`config.mk`:
```
export PLATFORM = asap7
export DESIGN_NAME = ahb_result_master_flat
export DESIGN_NICKNAME = d
export VERILOG_FILES = /design/src/rtl/ahb_pkg.sv /design/src/rtl/ahb_result_master_if.sv /design/src/rtl/ahb_result_master.sv /design/src/flat_wrapper.sv
export SDC_FILE = /design/constraint.sdc
export NUM_CORES = 1
export LEC_CHECK = 0
export ABC_AREA = 1
export BUFFER_PORTS_ARGS = -buffer_cell BUFx3_ASAP7_75t_R
export CORE_ASPECT_RATIO = 1.25
export CORE_UTILIZATION = 40
export CORNER = TC
export CTS_BUF_LIST = BUFx16f_ASAP7_75t_R
export DETAILED_ROUTE_END_ITERATION = 12
export PLACE_DENSITY = 0.77
export RECOVER_POWER = 50
export SYNTH_ARGS = -nofsm -noshare
export SYNTH_HDL_FRONTEND = slang
export SYNTH_SLANG_ARGS = --single-unit
export TNS_END_PERCENT = 50
```
`constraint.sdc`:
```
# times in ps, capacitances in fF
create_clock -name clk -period 220 [get_ports clk]
set_clock_uncertainty 10 [all_clocks]
set_input_delay 33 -clock clk [delete_from_list [all_inputs] [get_ports clk]]
set_output_delay 33 -clock clk [all_outputs]
set_load 3 [all_outputs]
```
`src/rtl/ahb_pkg.sv`:
```
// ahb_pkg: shared AHB-Lite encodings, display-slave register offsets and the
// result-master FSM state type.
// Optional feature macro ASL_READBACK_EN adds the read-back states RB_A/RB_D.
package ahb_pkg;

    localparam logic [1:0]  HTRANS_IDLE   = 2'b00;
    localparam logic [1:0]  HTRANS_NSEQ   = 2'b10;
    localparam logic [1:0]  HTRANS_SEQ    = 2'b11;
    localparam logic [2:0]  HSIZE_WORD    = 3'b010;
    localparam logic [2:0]  HBURST_SINGLE = 3'b000;
    localparam logic [3:0]  HPROT_DATA    = 4'b0011;

    // Seven-segment display slave registers, relative to its base address
    localparam logic [31:0] SSD_DATA_OFS  = 32'h0000_0000;
    localparam logic [31:0] SSD_DONE_OFS  = 32'h0000_0004;

    typedef enum logic [2:0] {
        ST_IDLE = 3'd0,
        ST_A0   = 3'd1,
        ST_D0A1 = 3'd2,
        ST_D1   = 3'd3
`ifdef ASL_READBACK_EN
        ,
        ST_RB_A = 3'd4,
        ST_RB_D = 3'd5
`endif
    } mst_state_e;

endpackage

```
`src/rtl/ahb_result_master_if.sv`:
```
// ahb_result_master_if: classifier result handshake plus AHB-Lite master bus.
//   res_valid_i/res_class_i/res_ready_o : result handshake (5-bit class index)
//   ahb_m_*_o                           : AHB-Lite address/control/write data
//   ahb_m_hrdata_i/hready_i/hresp_i     : AHB-Lite slave response
// Modport master is the result master's view, slave the opposite side.
interface ahb_result_master_if;

    logic        res_valid_i;
    logic [4:0]  res_class_i;
    logic        res_ready_o;

    logic [31:0] ahb_m_haddr_o;
    logic        ahb_m_hwrite_o;
    logic [2:0]  ahb_m_hsize_o;
    logic [2:0]  ahb_m_hburst_o;
    logic [3:0]  ahb_m_hprot_o;
    logic [1:0]  ahb_m_htrans_o;
    logic        ahb_m_hmastlock_o;
    logic [31:0] ahb_m_hwdata_o;

    logic [31:0] ahb_m_hrdata_i;
    logic        ahb_m_hready_i;
    logic        ahb_m_hresp_i;

    modport master (
        input  res_valid_i, res_class_i,
        output res_ready_o,
        output ahb_m_haddr_o, ahb_m_hwrite_o, ahb_m_hsize_o, ahb_m_hburst_o,
        output ahb_m_hprot_o, ahb_m_htrans_o, ahb_m_hmastlock_o, ahb_m_hwdata_o,
        input  ahb_m_hrdata_i, ahb_m_hready_i, ahb_m_hresp_i
    );

    modport slave (
        output res_valid_i, res_class_i,
        input  res_ready_o,
        input  ahb_m_haddr_o, ahb_m_hwrite_o, ahb_m_hsize_o, ahb_m_hburst_o,
        input  ahb_m_hprot_o, ahb_m_htrans_o, ahb_m_hmastlock_o, ahb_m_hwdata_o,
        output ahb_m_hrdata_i, ahb_m_hready_i, ahb_m_hresp_i
    );

endinterface

```
`src/rtl/ahb_result_master.sv`:
```
// ahb_result_master: takes one classifier result at a time and reports it to
// the display slave as two AHB-Lite single writes: class to BASE_ADDR, then
// 0x1 to BASE_ADDR+4 (done). The second address phase overlaps the first
// data phase.
//   clk, rst      : clock, asynchronous active-high reset
//   bus (master)  : result handshake + AHB-Lite master
//   busy_o        : a sequence is in flight
//   err_o         : sticky, set by an error response (or read-back mismatch)
//   done_cnt_o    : completed sequences, wraps at 2^CNT_W
// Macro ASL_READBACK_EN: after the done write, read BASE_ADDR back and flag
// err_o if the low five bits differ from the class written.
//
// state | meaning
// IDLE  | ready for a result, bus idle
// A0    | address phase of the class write
// D0A1  | class write data phase + address phase of the done write
// D1    | done write data phase
// RB_A  | read-back address phase (ASL_READBACK_EN only)
// RB_D  | read-back data phase, compare (ASL_READBACK_EN only)
module ahb_result_master
    import ahb_pkg::*;
#(
    parameter logic [31:0] BASE_ADDR = 32'hC000_0000,
    parameter int          CNT_W     = 16
) (
    input  logic             clk,
    input  logic             rst,
    ahb_result_master_if.master bus,
    output logic             busy_o,
    output logic             err_o,
    output logic [CNT_W-1:0] done_cnt_o
);

    mst_state_e       state_q, state_d;
    logic [31:0]      haddr_q, haddr_d;
    logic [31:0]      hwdata_q, hwdata_d;
    logic [1:0]       htrans_q, htrans_d;
    logic             hwrite_q, hwrite_d;
    logic             ready_q, ready_d;
    logic             err_q, err_d;
    logic [4:0]       class_q, class_d;
    logic [CNT_W-1:0] cnt_q, cnt_d;

    always_comb begin
        state_d = state_q;
        class_d = class_q;
        err_d   = err_q;
        cnt_d   = cnt_q;

        case (state_q)
            ST_IDLE: begin
                if (bus.res_valid_i && ready_q) begin
                    class_d = bus.res_class_i;
                    state_d = ST_A0;
                end
            end
            ST_A0: begin
                if (bus.ahb_m_hready_i) state_d = ST_D0A1;
            end
            ST_D0A1: begin
                if (bus.ahb_m_hresp_i)  err_d   = 1'b1;
                if (bus.ahb_m_hready_i) state_d = ST_D1;
            end
            ST_D1: begin
                if (bus.ahb_m_hresp_i) err_d = 1'b1;
                if (bus.ahb_m_hready_i) begin
                    cnt_d = cnt_q + 1'b1;
`ifdef ASL_READBACK_EN
                    state_d = ST_RB_A;
`else
                    state_d = ST_IDLE;
`endif
                end
            end
`ifdef ASL_READBACK_EN
            ST_RB_A: begin
                if (bus.ahb_m_hready_i) state_d = ST_RB_D;
            end
            ST_RB_D: begin
                if (bus.ahb_m_hresp_i) err_d = 1'b1;
                if (bus.ahb_m_hready_i) begin
                    if (bus.ahb_m_hrdata_i[4:0] != class_q) err_d = 1'b1;
                    state_d = ST_IDLE;
                end
            end
`endif
            default: state_d = ST_IDLE;
        endcase

        // Bus outputs are registered, so they are decoded from the next state.
        // Any state that waits on hready re-decodes to the same values, which
        // keeps the bus stable through wait states.
        ready_d  = 1'b0;
        htrans_d = HTRANS_IDLE;
        haddr_d  = '0;
        hwrite_d = 1'b0;
        hwdata_d = '0;
        case (state_d)
            ST_IDLE: ready_d = 1'b1;
            ST_A0: begin
                htrans_d = HTRANS_NSEQ;
                haddr_d  = BASE_ADDR + SSD_DATA_OFS;
                hwrite_d = 1'b1;
            end
            ST_D0A1: begin
                htrans_d = HTRANS_NSEQ;
                haddr_d  = BASE_ADDR + SSD_DONE_OFS;
                hwrite_d = 1'b1;
                hwdata_d = {27'd0, class_d};
            end
            ST_D1: begin
                haddr_d  = BASE_ADDR + SSD_DONE_OFS;
                hwrite_d = 1'b1;
                hwdata_d = 32'h0000_0001;
            end
`ifdef ASL_READBACK_EN
            ST_RB_A: begin
                htrans_d = HTRANS_NSEQ;
                haddr_d  = BASE_ADDR + SSD_DATA_OFS;
            end
            ST_RB_D: begin
                haddr_d  = BASE_ADDR + SSD_DATA_OFS;
            end
`endif
            default: ;
        endcase
    end

    always_ff @(posedge clk or posedge rst) begin
        if (rst) begin
            state_q  <= ST_IDLE;
            haddr_q  <= '0;
            hwdata_q <= '0;
            htrans_q <= HTRANS_IDLE;
            hwrite_q <= 1'b0;
            ready_q  <= 1'b0;
            err_q    <= 1'b0;
            class_q  <= '0;
            cnt_q    <= '0;
        end else begin
            state_q  <= state_d;
            haddr_q  <= haddr_d;
            hwdata_q <= hwdata_d;
            htrans_q <= htrans_d;
            hwrite_q <= hwrite_d;
            ready_q  <= ready_d;
            err_q    <= err_d;
            class_q  <= class_d;
            cnt_q    <= cnt_d;
        end
    end

    assign bus.res_ready_o       = ready_q;
    assign bus.ahb_m_haddr_o     = haddr_q;
    assign bus.ahb_m_hwrite_o    = hwrite_q;
    assign bus.ahb_m_htrans_o    = htrans_q;
    assign bus.ahb_m_hwdata_o    = hwdata_q;
    assign bus.ahb_m_hsize_o     = HSIZE_WORD;
    assign bus.ahb_m_hburst_o    = HBURST_SINGLE;
    assign bus.ahb_m_hprot_o     = HPROT_DATA;
    assign bus.ahb_m_hmastlock_o = 1'b0;

    assign busy_o     = (state_q != ST_IDLE);
    assign err_o      = err_q;
    assign done_cnt_o = cnt_q;

endmodule

```
`src/flat_wrapper.sv`:
```
// flat-port wrapper written by rule: the top's interface ports become plain ports
module ahb_result_master_flat import ahb_pkg::*;
#(
    parameter logic [31:0] BASE_ADDR = 32'hC000_0000,
    parameter int          CNT_W     = 16
)
  (clk, rst, busy_o, err_o, done_cnt_o, bus_res_valid_i, bus_res_class_i, bus_res_ready_o, bus_ahb_m_haddr_o, bus_ahb_m_hwrite_o, bus_ahb_m_hsize_o, bus_ahb_m_hburst_o, bus_ahb_m_hprot_o, bus_ahb_m_htrans_o, bus_ahb_m_hmastlock_o, bus_ahb_m_hwdata_o, bus_ahb_m_hrdata_i, bus_ahb_m_hready_i, bus_ahb_m_hresp_i);
  ahb_result_master_if bus_i ();
  input  logic clk;
  input  logic rst;
  output logic busy_o;
  output logic err_o;
  output logic [CNT_W-1:0] done_cnt_o;
  input wire logic [$bits(bus_i.res_valid_i)-1:0] bus_res_valid_i;
  input wire logic [$bits(bus_i.res_class_i)-1:0] bus_res_class_i;
  output wire logic [$bits(bus_i.res_ready_o)-1:0] bus_res_ready_o;
  output wire logic [$bits(bus_i.ahb_m_haddr_o)-1:0] bus_ahb_m_haddr_o;
  output wire logic [$bits(bus_i.ahb_m_hwrite_o)-1:0] bus_ahb_m_hwrite_o;
  output wire logic [$bits(bus_i.ahb_m_hsize_o)-1:0] bus_ahb_m_hsize_o;
  output wire logic [$bits(bus_i.ahb_m_hburst_o)-1:0] bus_ahb_m_hburst_o;
  output wire logic [$bits(bus_i.ahb_m_hprot_o)-1:0] bus_ahb_m_hprot_o;
  output wire logic [$bits(bus_i.ahb_m_htrans_o)-1:0] bus_ahb_m_htrans_o;
  output wire logic [$bits(bus_i.ahb_m_hmastlock_o)-1:0] bus_ahb_m_hmastlock_o;
  output wire logic [$bits(bus_i.ahb_m_hwdata_o)-1:0] bus_ahb_m_hwdata_o;
  input wire logic [$bits(bus_i.ahb_m_hrdata_i)-1:0] bus_ahb_m_hrdata_i;
  input wire logic [$bits(bus_i.ahb_m_hready_i)-1:0] bus_ahb_m_hready_i;
  input wire logic [$bits(bus_i.ahb_m_hresp_i)-1:0] bus_ahb_m_hresp_i;
  assign bus_i.res_valid_i = bus_res_valid_i;
  assign bus_i.res_class_i = bus_res_class_i;
  assign bus_res_ready_o = bus_i.res_ready_o;
  assign bus_ahb_m_haddr_o = bus_i.ahb_m_haddr_o;
  assign bus_ahb_m_hwrite_o = bus_i.ahb_m_hwrite_o;
  assign bus_ahb_m_hsize_o = bus_i.ahb_m_hsize_o;
  assign bus_ahb_m_hburst_o = bus_i.ahb_m_hburst_o;
  assign bus_ahb_m_hprot_o = bus_i.ahb_m_hprot_o;
  assign bus_ahb_m_htrans_o = bus_i.ahb_m_htrans_o;
  assign bus_ahb_m_hmastlock_o = bus_i.ahb_m_hmastlock_o;
  assign bus_ahb_m_hwdata_o = bus_i.ahb_m_hwdata_o;
  assign bus_i.ahb_m_hrdata_i = bus_ahb_m_hrdata_i;
  assign bus_i.ahb_m_hready_i = bus_ahb_m_hready_i;
  assign bus_i.ahb_m_hresp_i = bus_ahb_m_hresp_i;
  ahb_result_master #(.BASE_ADDR(BASE_ADDR), .CNT_W(CNT_W)) u_core (.clk(clk), .rst(rst), .bus(bus_i), .busy_o(busy_o), .err_o(err_o), .done_cnt_o(done_cnt_o));
endmodule
```
==> results of run 1 <==
power by group through the flow:
| stage | clock [W] | combinational, W | sequential, W |
|---|---|---|---|
| final | 0.000232 | 0.000446 | 0.000266 |
| after global routing | 0.000242 | 0.000470 | 0.000269 |
| after CTS | 0.000235 | 0.000449 | 0.000267 |
| after detailed placement | 0 | 0.000429 | 0.000269 |
| after global placement | 0 | 0.000426 | 0.000268 |
| after floorplan | 0 | 0.000315 | 0.000272 |
cells by family (layout without fill, tap and decap cells):
kind of cell	after synthesis	in the layout	share of synthesized area
AO/OA/AOI/OAI	14	14	0.05075
XOR/XNOR	11	11	0.06070
buffers and inverters	124	123	0.2627
flip-flops	32	32	0.4139
other	2	100	0.002985
AND/OR/NAND/NOR	57	57	0.2090
cell type report:
type,count,area [µm²]
clock buffers,5,1.604
inverters,52,2.479
repair buffers,64,5.803
well taps,70,2.041
multi-input cells,82,9.739
tie cells,100,4.374
fillers,410,33.67
clock inverters,2,0.1166
flip-flops and latches,32,12.13
worst reg2reg max path: stages (launching register included):
cell         delay [ps]
DFFASRHQNx1          69
INVx2                22
NAND3x2              23
BUFx6f               27
NOR3x2               16
NAND3x1              14
XOR2x2               34
layer usage:
| layer | routed length, µm | GRT usage | up-vias | part of all wire |
|---|---|---|---|---|
| M1 | - | - | 708 | - |
| M4 | 66 | 0.03896 | 58 | 0.13 |
| M3 | 260 | 0.1260 | 132 | 0.51 |
| M5 | 39 | 0.02726 | 0 | 0.077 |
| M7 | 0 | 0 | - | 0 |
| M6 | 0 | 0 | 0 | 0 |
| M2 | 140 | 0.09559 | 928 | 0.28 |
flip-flops by register name (all words and copies together) (netlist names):
signal                     cells
u_core.class_q                 5
u_core.bus.ahb_m_htrans_o      1
u_core.bus.res_ready_o         1
u_core.err_o                   1
u_core.state_q                 2
u_core.done_cnt_o             16
u_core.bus.ahb_m_hwrite_o      1
u_core.bus.ahb_m_hwdata_o      5
synth_stat cells:
cell type	instances	area share
AO21x1	2	0.0060
NAND2x1	20	0.060
NAND3x2	1	0.010
AND3x1	3	0.0090
NAND3x1	2	0.011
INVx3	2	0.0050
NOR3x1	2	0.011
BUFx2	71	0.18
AND2x2	1	0.0030
AOI21x1	3	0.012
NOR2x1	20	0.060
BUFx4f	1	0.0040
NAND2x2	2	0.010
TIELOx1	1	0.0015
OR3x1	2	0.0060
XOR2x2	10	0.055
INVx1	45	0.067
NOR3x2	2	0.020
XOR2x1	1	0.0060
OA21x2	8	0.028
DFFASRHQNx1	32	0.41
AOI22x1	1	0.0050
TIEHIx1	1	0.0015
AND2x4	2	0.010
INVx2	5	0.010
through the flow:
step / area (µm²) / total power, W / setup WS [ps] / TNS, ps / util
2_1_floorplan: 33.80 / 0.0005871 / -14.46 / -126.2 / -
3_3_place_gp: 35.79 / 0.0006936 / -15.82 / -167.7 / 0.4975
3_5_place_dp: 35.79 / 0.0006987 / -18.56 / -224.2 / 0.4975
4_1_cts: 38.14 / 0.0009506 / -13.55 / -184.0 / 0.5301
5_1_grt: 38.29 / 0.0009811 / -20.07 / -372.5 / 0.5321
6_report: 38.29 / 0.0009443 / -12.22 / -157.3 / 0.5321
repair_timing:
action / in CTS / in global routing
resized for setup: 8 / 3
endpoints found under the setup margin: 24 / 31
pin swaps: 4 / 12
setup buffers: 4 / 1
hold buffers: 0 / 0
worst paths after layout:
path / from / end / cells past startpoint
max: u_core.state_q[0] / u_core.done_cnt_o[15] / 6
min: bus_ahb_m_hresp_i / u_core.err_o / 2
max reg2reg: u_core.state_q[0] / u_core.done_cnt_o[15] / 6
min reg2reg: u_core.class_q[0] / u_core.bus.ahb_m_hwdata_o[0] / 1
max in group asynchronous: rst / u_core.bus.ahb_m_htrans_o[1] / 3
min in group asynchronous: rst / u_core.bus.ahb_m_hwdata_o[1] / 3
==> results.md, run 1 <==
- Status: finished with violations
- Failing checks: setup timing
- Least-Margin Pin Slew: 141.3 ps
- DRT antenna net count: 0
- PortBufs: 38
- Synthesis warning total: 1
- WP data required: 231 ps
- Pint: 0.0005963 W
- DR vias: 1,826
- Synth cell types: 25
- Cell Rows: 35
- Layout cell share with drive strength beyond 1: 0.3353
- CTS buffer count: 5
- Crit-path max FO: 6
- Tmin final: 232.2 ps
- Critical Path Source Type: register
- Slowest CP cell: DFFASRHQNx1
- Core region area: 71.95 µm²
- # Max-Cap Violations: 0
- Total GRT Usage: 0.05875
- Placed insts: 395
- Sequential power share: 0.282
- P_sw: 0.0003480 W
- Fin crit share: 1.056
- Root buf cell: BUFx16f
- I/O pins: 139
- Crit. End Element: register
- H-tree level count: 2
- PD cells: 24,660 nW/µm²
- Syn_area_per_cell: 0.1221 µm²
- Peak supply drop: 6.036 mV
- Nets: 379
- Max stage delay on crit path: 69 ps
- DR iter-0 viols: 8
- Largest net degree at the start of global routing: 33
- Fmax: 4.306 GHz
- RSZ-0062 raised after global routing: yes
- Post-Syn Instances: 240
- Critical Path AT: 243 ps
- Worst-skew pair later-pin latency: 39 ps
- CTS clock-pin slew for the worst setup and hold paths: 10 ps
- Commonest non-fill, non-tap cell in the layout: TIELOx1
- Number of global-route vias before repair: 1,938
- Drt pass-1 iters: 2
- P&R area growth vs syn: 30.65%
- Residual DRC: 0
- CTS tree: built
- P_leak: 29.25 nW
- Mapped Area: 29.31 µm²
- Slew Limit Fails: 0
- WS Path Type: register to register
- Reg-to-reg slack, setup: -12 ps
- Clock sink count: 32
- Final hold slack: 3.505 ps
- Routed wire length per instance: 1.246 µm
- Logic pwr share: 0.472
- Die footprint: 111.7 µm²
- Longest Clk Path Bufs: 2
- Critical path buffer and inverter count: 2
- Die Wd: 9.655 µm
- Switching part of the total: 0.3685
- #FFs+latches synth: 32
- Initial Util: 0.4073
- Setup WS post-layout: -12.22 ps
- Seq/Total Area, Yosys: 0.4139
- Clk pwr share: 0.246
- Worst Hold Class: input pin to register
- Final hold violation count: 0
- DP HPWL: 422.5 µm
- Most frequent cells in the layout: TIELOx1, BUFx3, INVx1
- Endpoints failing setup: 24
- Fin cells: 407
- Global route total overflow: 0
- Top delay family on crit path: flip-flops
- Antenna diode count: 0
- Vias per cell: 4.486
- Die height: 11.57 µm
- Slew HR: 0.5585
- Cells along the critical path: INVx2 -> NAND3x2 -> BUFx6f -> NOR3x2 -> NAND3x1 -> XOR2x2
- Drt total wl: 507 µm
- Routability cong.: 0.5641
- First-pass GRT wire length: 839 µm
Note: power is estimated with default switching activity, not from simulation.
==> inputs of run 2 (changes only) <==
==> constraint.sdc (replaced) <==
# times in ps, capacitances in fF
create_clock -name clk -period 220 [get_ports clk]
set_clock_uncertainty 10 [all_clocks]
set_input_delay 22 -clock clk [delete_from_list [all_inputs] [get_ports clk]]
set_output_delay 22 -clock clk [all_outputs]
set_load 3 [all_outputs]
==> run 2 against run 1 <==
  * The flow still finishes with violations (setup timing)
  * Final cell count rose by 0.98%
  * Final area grew 0.80%
  * Critical path depth unchanged
  * Clock power grew 3%
  * Largest cell class unchanged
  * Global-route usage shrank 0.20 points
  * Sequential cell count is the same
==> results.md, run 2 (synthesized netlist as in run 1, its figures left out) <==
- Status: finished with violations
- Failing checks: setup timing
- Tmin final: 235.8 ps
- Setup WS post-layout: -15.79 ps
- Logic pwr share: 0.467
- Routed wire length per instance: 1.209 µm
- P&R area growth vs syn: 31.69%
- DR iter-0 viols: 4
- Cell Rows: 35
- Switching part of the total: 0.3724
- RR Startpoint: u_core.state_q[0]
- Fin crit share: 1.072
- Nets: 382
- Die Wd: 9.655 µm
- Longest Clk Path Bufs: 2
- H-tree level count: 2
- CTS clock-pin slew for the worst setup and hold paths: 10 ps
- Number of global-route vias before repair: 1,907
- Hold Startpoint: bus_res_class_i[2]
- Critical Path Source Type: register
- Residual DRC: 0
- I/O pins: 139
- DRT antenna net count: 0
- P_leak: 29.65 nW
- Least-Margin Pin Slew: 139.1 ps
- Die footprint: 111.7 µm²
- Drt total wl: 497 µm
- Fin cells: 411
- CTS buffer count: 5
- Global route total overflow: 0
- Most frequent cells in the layout: TIELOx1, BUFx3, INVx1
- Root buf cell: BUFx16f
- Fmax: 4.241 GHz
- Worst Hold Class: input pin to register
- Crit path from: u_core.state_q[0]
- Max reg flops: 16
- # Max-Cap Violations: 0
- Core region area: 71.95 µm²
- Critical Path AT: 247 ps
- Die height: 11.57 µm
- Slew Limit Fails: 0
- Crit-path max FO: 6
- Power Total: 0.0009458 W
- First-pass GRT wire length: 810 µm
- Clk pwr share: 0.252
- Drt pass-1 iters: 2
- P_sw: 0.0003522 W
- Sequential power share: 0.281
- CTS tree: built
- Largest net degree at the start of global routing: 33
- Clock sink count: 32
- RSZ-0062 raised after global routing: yes
- Layout cell share with drive strength beyond 1: 0.3460
- PortBufs: 38
- Pint: 0.0005935 W
- PD cells: 24,510 nW/µm²
- Layout fillers: 427
- Endpoints failing setup: 26
- Slew HR: 0.5652
- Total GRT Usage: 0.05675
- WP data required: 231 ps
- Antenna diode count: 0
- Initial Util: 0.4073
- Vias per cell: 4.416
- DP HPWL: 416.3 µm
- Peak supply drop: 5.425 mV
- Placed insts: 395
- Worst-skew pair later-pin latency: 40 ps
- Final hold violation count: 0
- WS Path Type: register to register
- DR vias: 1,815
- Commonest non-fill, non-tap cell in the layout: TIELOx1
- Routability cong.: 0.5641
- Crit. End Element: register
-- run 2: changes by cell type in the layout (fill, tap and decap cells not counted) --
cell,before,now
BUFx2,2,4
BUFx3,58,60
BUFx6f,4,3
INVx3,3,4
NOR2x1,20,19
NOR2x2,0,1
-- run 2: what timing repair did --
item | CTS | global route
pin swaps | 5 | 11
setup endpoints to repair | 22 | 29
endpoints found under the hold margin | 2 | 0
gates resized for setup | 5 | 5
setup buffers | 3 | 3
hold buffers | 2 | 0
-- run 2: final cells by class --
cell class	count	area, µm²	area share
multi-input cells	82	9.798	0.2539
clock buffers	5	1.604	0.04156
flip-flops and latches	32	12.13	0.3143
clock inverters	3	0.1895	0.004911
tie cells	100	4.374	0.1133
repair buffers	67	5.978	0.1549
inverters	52	2.479	0.06422
well taps	70	2.041	0.05289
-- run 2: worst max-delay path: stages, from the launching register on --
cell	delay [ps]
DFFASRHQNx1	71
INVx2	22
NAND3x2	23
BUFx6f	26
NOR3x2	15
NAND3x1	13
XOR2x2	33
-- run 2: power by group through the flow --
stage / sequential, W / clock, W / combinational [W]
finish: 0.000266 / 0.000238 / 0.000442
global route: 0.000270 / 0.000248 / 0.000464
CTS: 0.000266 / 0.000242 / 0.000442
detailed placement: 0.000269 / 0 / 0.000429
global placement: 0.000268 / 0 / 0.000426
floorplan: 0.000272 / 0 / 0.000315
-- run 2: final timing paths --
kind                                                 to  cells after the start  slack, ps
max in group asynchronous  u_core.bus.ahb_m_htrans_o[1]                      3        150
min reg2reg                u_core.bus.ahb_m_hwdata_o[0]                      1         51
max                               u_core.done_cnt_o[15]                      6        -16
max reg2reg                       u_core.done_cnt_o[15]                      6        -16
min                                   u_core.class_q[2]                      4          8
min in group asynchronous  u_core.bus.ahb_m_hwdata_o[4]                      3         21
-- run 2: per-layer routing --
layer,global-route usage,up-vias,wire [µm]
M5,0.03062,0,47
M7,0,-,0
M3,0.1174,124,243
M2,0.09078,917,134
M1,-,715,-
M4,0.04085,59,71
M6,0,0,0
-- run 2: per-stage QoR --
step                TNS, ps  utilization  hold slack (ps)  setup WS [ps]  area [µm²]
floorplan            -126.2            -            19.21         -14.46       33.80
global placement     -169.1       0.4975            34.62         -15.88       35.79
detailed placement   -208.4       0.4975            34.62         -17.90       35.79
CTS                  -241.9       0.5309            7.255         -15.84       38.20
global route         -368.2       0.5364            7.316         -22.33       38.59
finish               -186.0       0.5364            7.559         -15.79       38.59
==> inputs of run 3 (changes only) <==
Settings changed: CORE_UTILIZATION 40 to 35, PLACE_DENSITY 0.77 to 0.69, REMOVE_ABC_BUFFERS from default to 1.
==> run 3 against run 2 <==
  * The run still ends with setup timing unresolved
  * Sequential power about the same
  * Highest routed layer unchanged
  * Maximum frequency up 1.6%
  * Via count up 1.1%
  * Sequential share of layout area down 0.12 points
  * Non-clock buffer count up 1
  * Combinational power up 1%
  * Final cell count up 1.2%
  * Critical endpoint unchanged
  * Clock-buffer cell count unchanged
  * Die area up 12%
  * Sequential cell count unchanged
  * Global-route usage down 0.38 points
==> results.md, run 3 (synthesized netlist as in run 1, its figures left out) <==
- Status: finished with violations
- Failing checks: setup timing
- Placed insts: 402
- CTS clock-pin slew for the worst setup and hold paths: 10 ps
- Longest Clk Path Bufs: 2
- Critical Path AT: 244 ps
- # Max-Cap Violations: 0
- Commonest non-fill, non-tap cell in the layout: TIELOx1
- Die height: 12.23 µm
- Final hold violation count: 0
- CTS buffer count: 5
- Fin crit share: 1.055
- CTS tree: built
- Layout cell share with drive strength beyond 1: 0.3392
- Setup_tns: -130.8 ps
- Logic pwr share: 0.470
- Pint: 0.0006000 W
- Routability cong.: 0.5406
- Residual DRC: 0
- Switching part of the total: 0.3701
- Initial Util: 0.3598
- Slew HR: 0.5500
- Crit-path max FO: 5
- Worst Hold Class: input pin to register
- Core region area: 81.46 µm²
- Clock sink count: 32
- I/O pins: 139
- H-tree level count: 2
- Power Total: 0.0009526 W
- DRT antenna net count: 0
- Routed wire length per instance: 1.224 µm
- PortBufs: 38
- P_leak: 29.79 nW
- Antenna diode count: 0
- Crit. End Element: register
- Total GRT Usage: 0.05293
- Most frequent cells in the layout: TIELOx1, BUFx3, INVx1
- Max reg flops: 16
- Peak supply drop: 6.450 mV
- Fmax: 4.310 GHz
- P_sw: 0.0003525 W
- WS Path Type: register to register
- Drt pass-1 iters: 4
- DP HPWL: 427.4 µm
- Largest net degree at the start of global routing: 33
- PD cells: 24,590 nW/µm²
- Root buf cell: BUFx16f
- Global route total overflow: 0
- WP data required: 232 ps
- Endpoints failing setup: 21
- DR iter-0 viols: 29
- Critical Path Source Type: register
- Nets: 383
- Drt total wl: 509 µm
- Number of global-route vias before repair: 2,008
- Fin cells: 416
- Tmin final: 232.0 ps
- Vias per cell: 4.411
- Sequential power share: 0.280
- Setup WS post-layout: -12.04 ps
- Post-Place Worst Slack: -12.38 ps
- Reg-to-reg slack, setup: -12 ps
- Clk pwr share: 0.250
- RSZ-0062 raised after global routing: yes
- DR vias: 1,835
- P&R area growth vs syn: 32.19%
- Die footprint: 124.6 µm²
- First-pass GRT wire length: 851 µm
- Least-Margin Pin Slew: 144.0 ps
- Worst-skew pair later-pin latency: 40 ps
- Final hold slack: 6.723 ps
- Die Wd: 10.18 µm
- Slew Limit Fails: 0
- Cell Rows: 37
[run 3: cell types whose count changed in the layout (fill, tap and decap cells not counted), sizes merged]
cell	delta
BUF	+1
[run 3: repair_timing]
item / in CTS / in global routing
resized for setup: 8 / 3
setup endpoints to repair: 25 / 29
hold buffers: 2 / 0
pin swaps: 8 / 10
endpoints found under the hold margin: 2 / 0
setup buffers: 3 / 1
[run 3: final cells by class]
| type | instances | area, µm² |
|---|---|---|
| Multi-Input combinational cell | 82 | 9.637 |
| Inverter | 52 | 2.464 |
| Clock buffer | 5 | 1.604 |
| Sequential cell | 32 | 12.13 |
| Tap cell | 74 | 2.158 |
| Fill cell | 473 | 42.72 |
| Clock inverter | 3 | 0.1895 |
| Tie cell | 100 | 4.374 |
| Timing Repair Buffer | 68 | 6.182 |
[run 3: path summary, 6_finish.rpt]
kind                                          from                           end  cells after the start
worst min-delay path            bus_res_class_i[4]             u_core.class_q[4]                      4
min in group asynchronous                      rst  u_core.bus.ahb_m_hwdata_o[1]                      3
worst max register to register   u_core.state_q[0]         u_core.done_cnt_o[15]                      6
worst max-delay path             u_core.state_q[0]         u_core.done_cnt_o[15]                      6
worst min register to register   u_core.class_q[0]  u_core.bus.ahb_m_hwdata_o[0]                      1
max in group asynchronous                      rst          u_core.done_cnt_o[1]                      3
[run 3: metal layers]
metal / GRT usage / wire length, µm
M4: 0.03623 / 70
M6: 0 / 0
M7: 0 / 0
M5: 0.02720 / 45
M2: 0.09113 / 149
M3: 0.1067 / 243
[run 3: worst max-delay path, cell delays in order (launching register included)]
cell         delay [ps]
DFFASRHQNx1          70
INVx2                22
NAND3x2              23
BUFx6f               26
NOR3x2               15
NAND3x1              13
XOR2x2               33
[run 3: power groups by stage]
| stage | sequential, W | combinational (W) | clock, W |
|---|---|---|---|
| 6_report | 0.000267 | 0.000448 | 0.000238 |
| 5_1_grt | 0.000271 | 0.000472 | 0.000247 |
| 4_1_cts | 0.000267 | 0.000451 | 0.000241 |
| 3_5_place_dp | 0.000270 | 0.000438 | 0 |
| 3_3_place_gp | 0.000269 | 0.000436 | 0 |
| 2_1_floorplan | 0.000272 | 0.000277 | 0 |
[run 3: metrics by stage]
stage,instance area (µm²),utilization
finish,38.74,0.4756
global route,38.74,0.4756
CTS,38.59,0.4738
detailed placement,36.06,0.4426
global placement,36.06,0.4426
floorplan,28.30,-
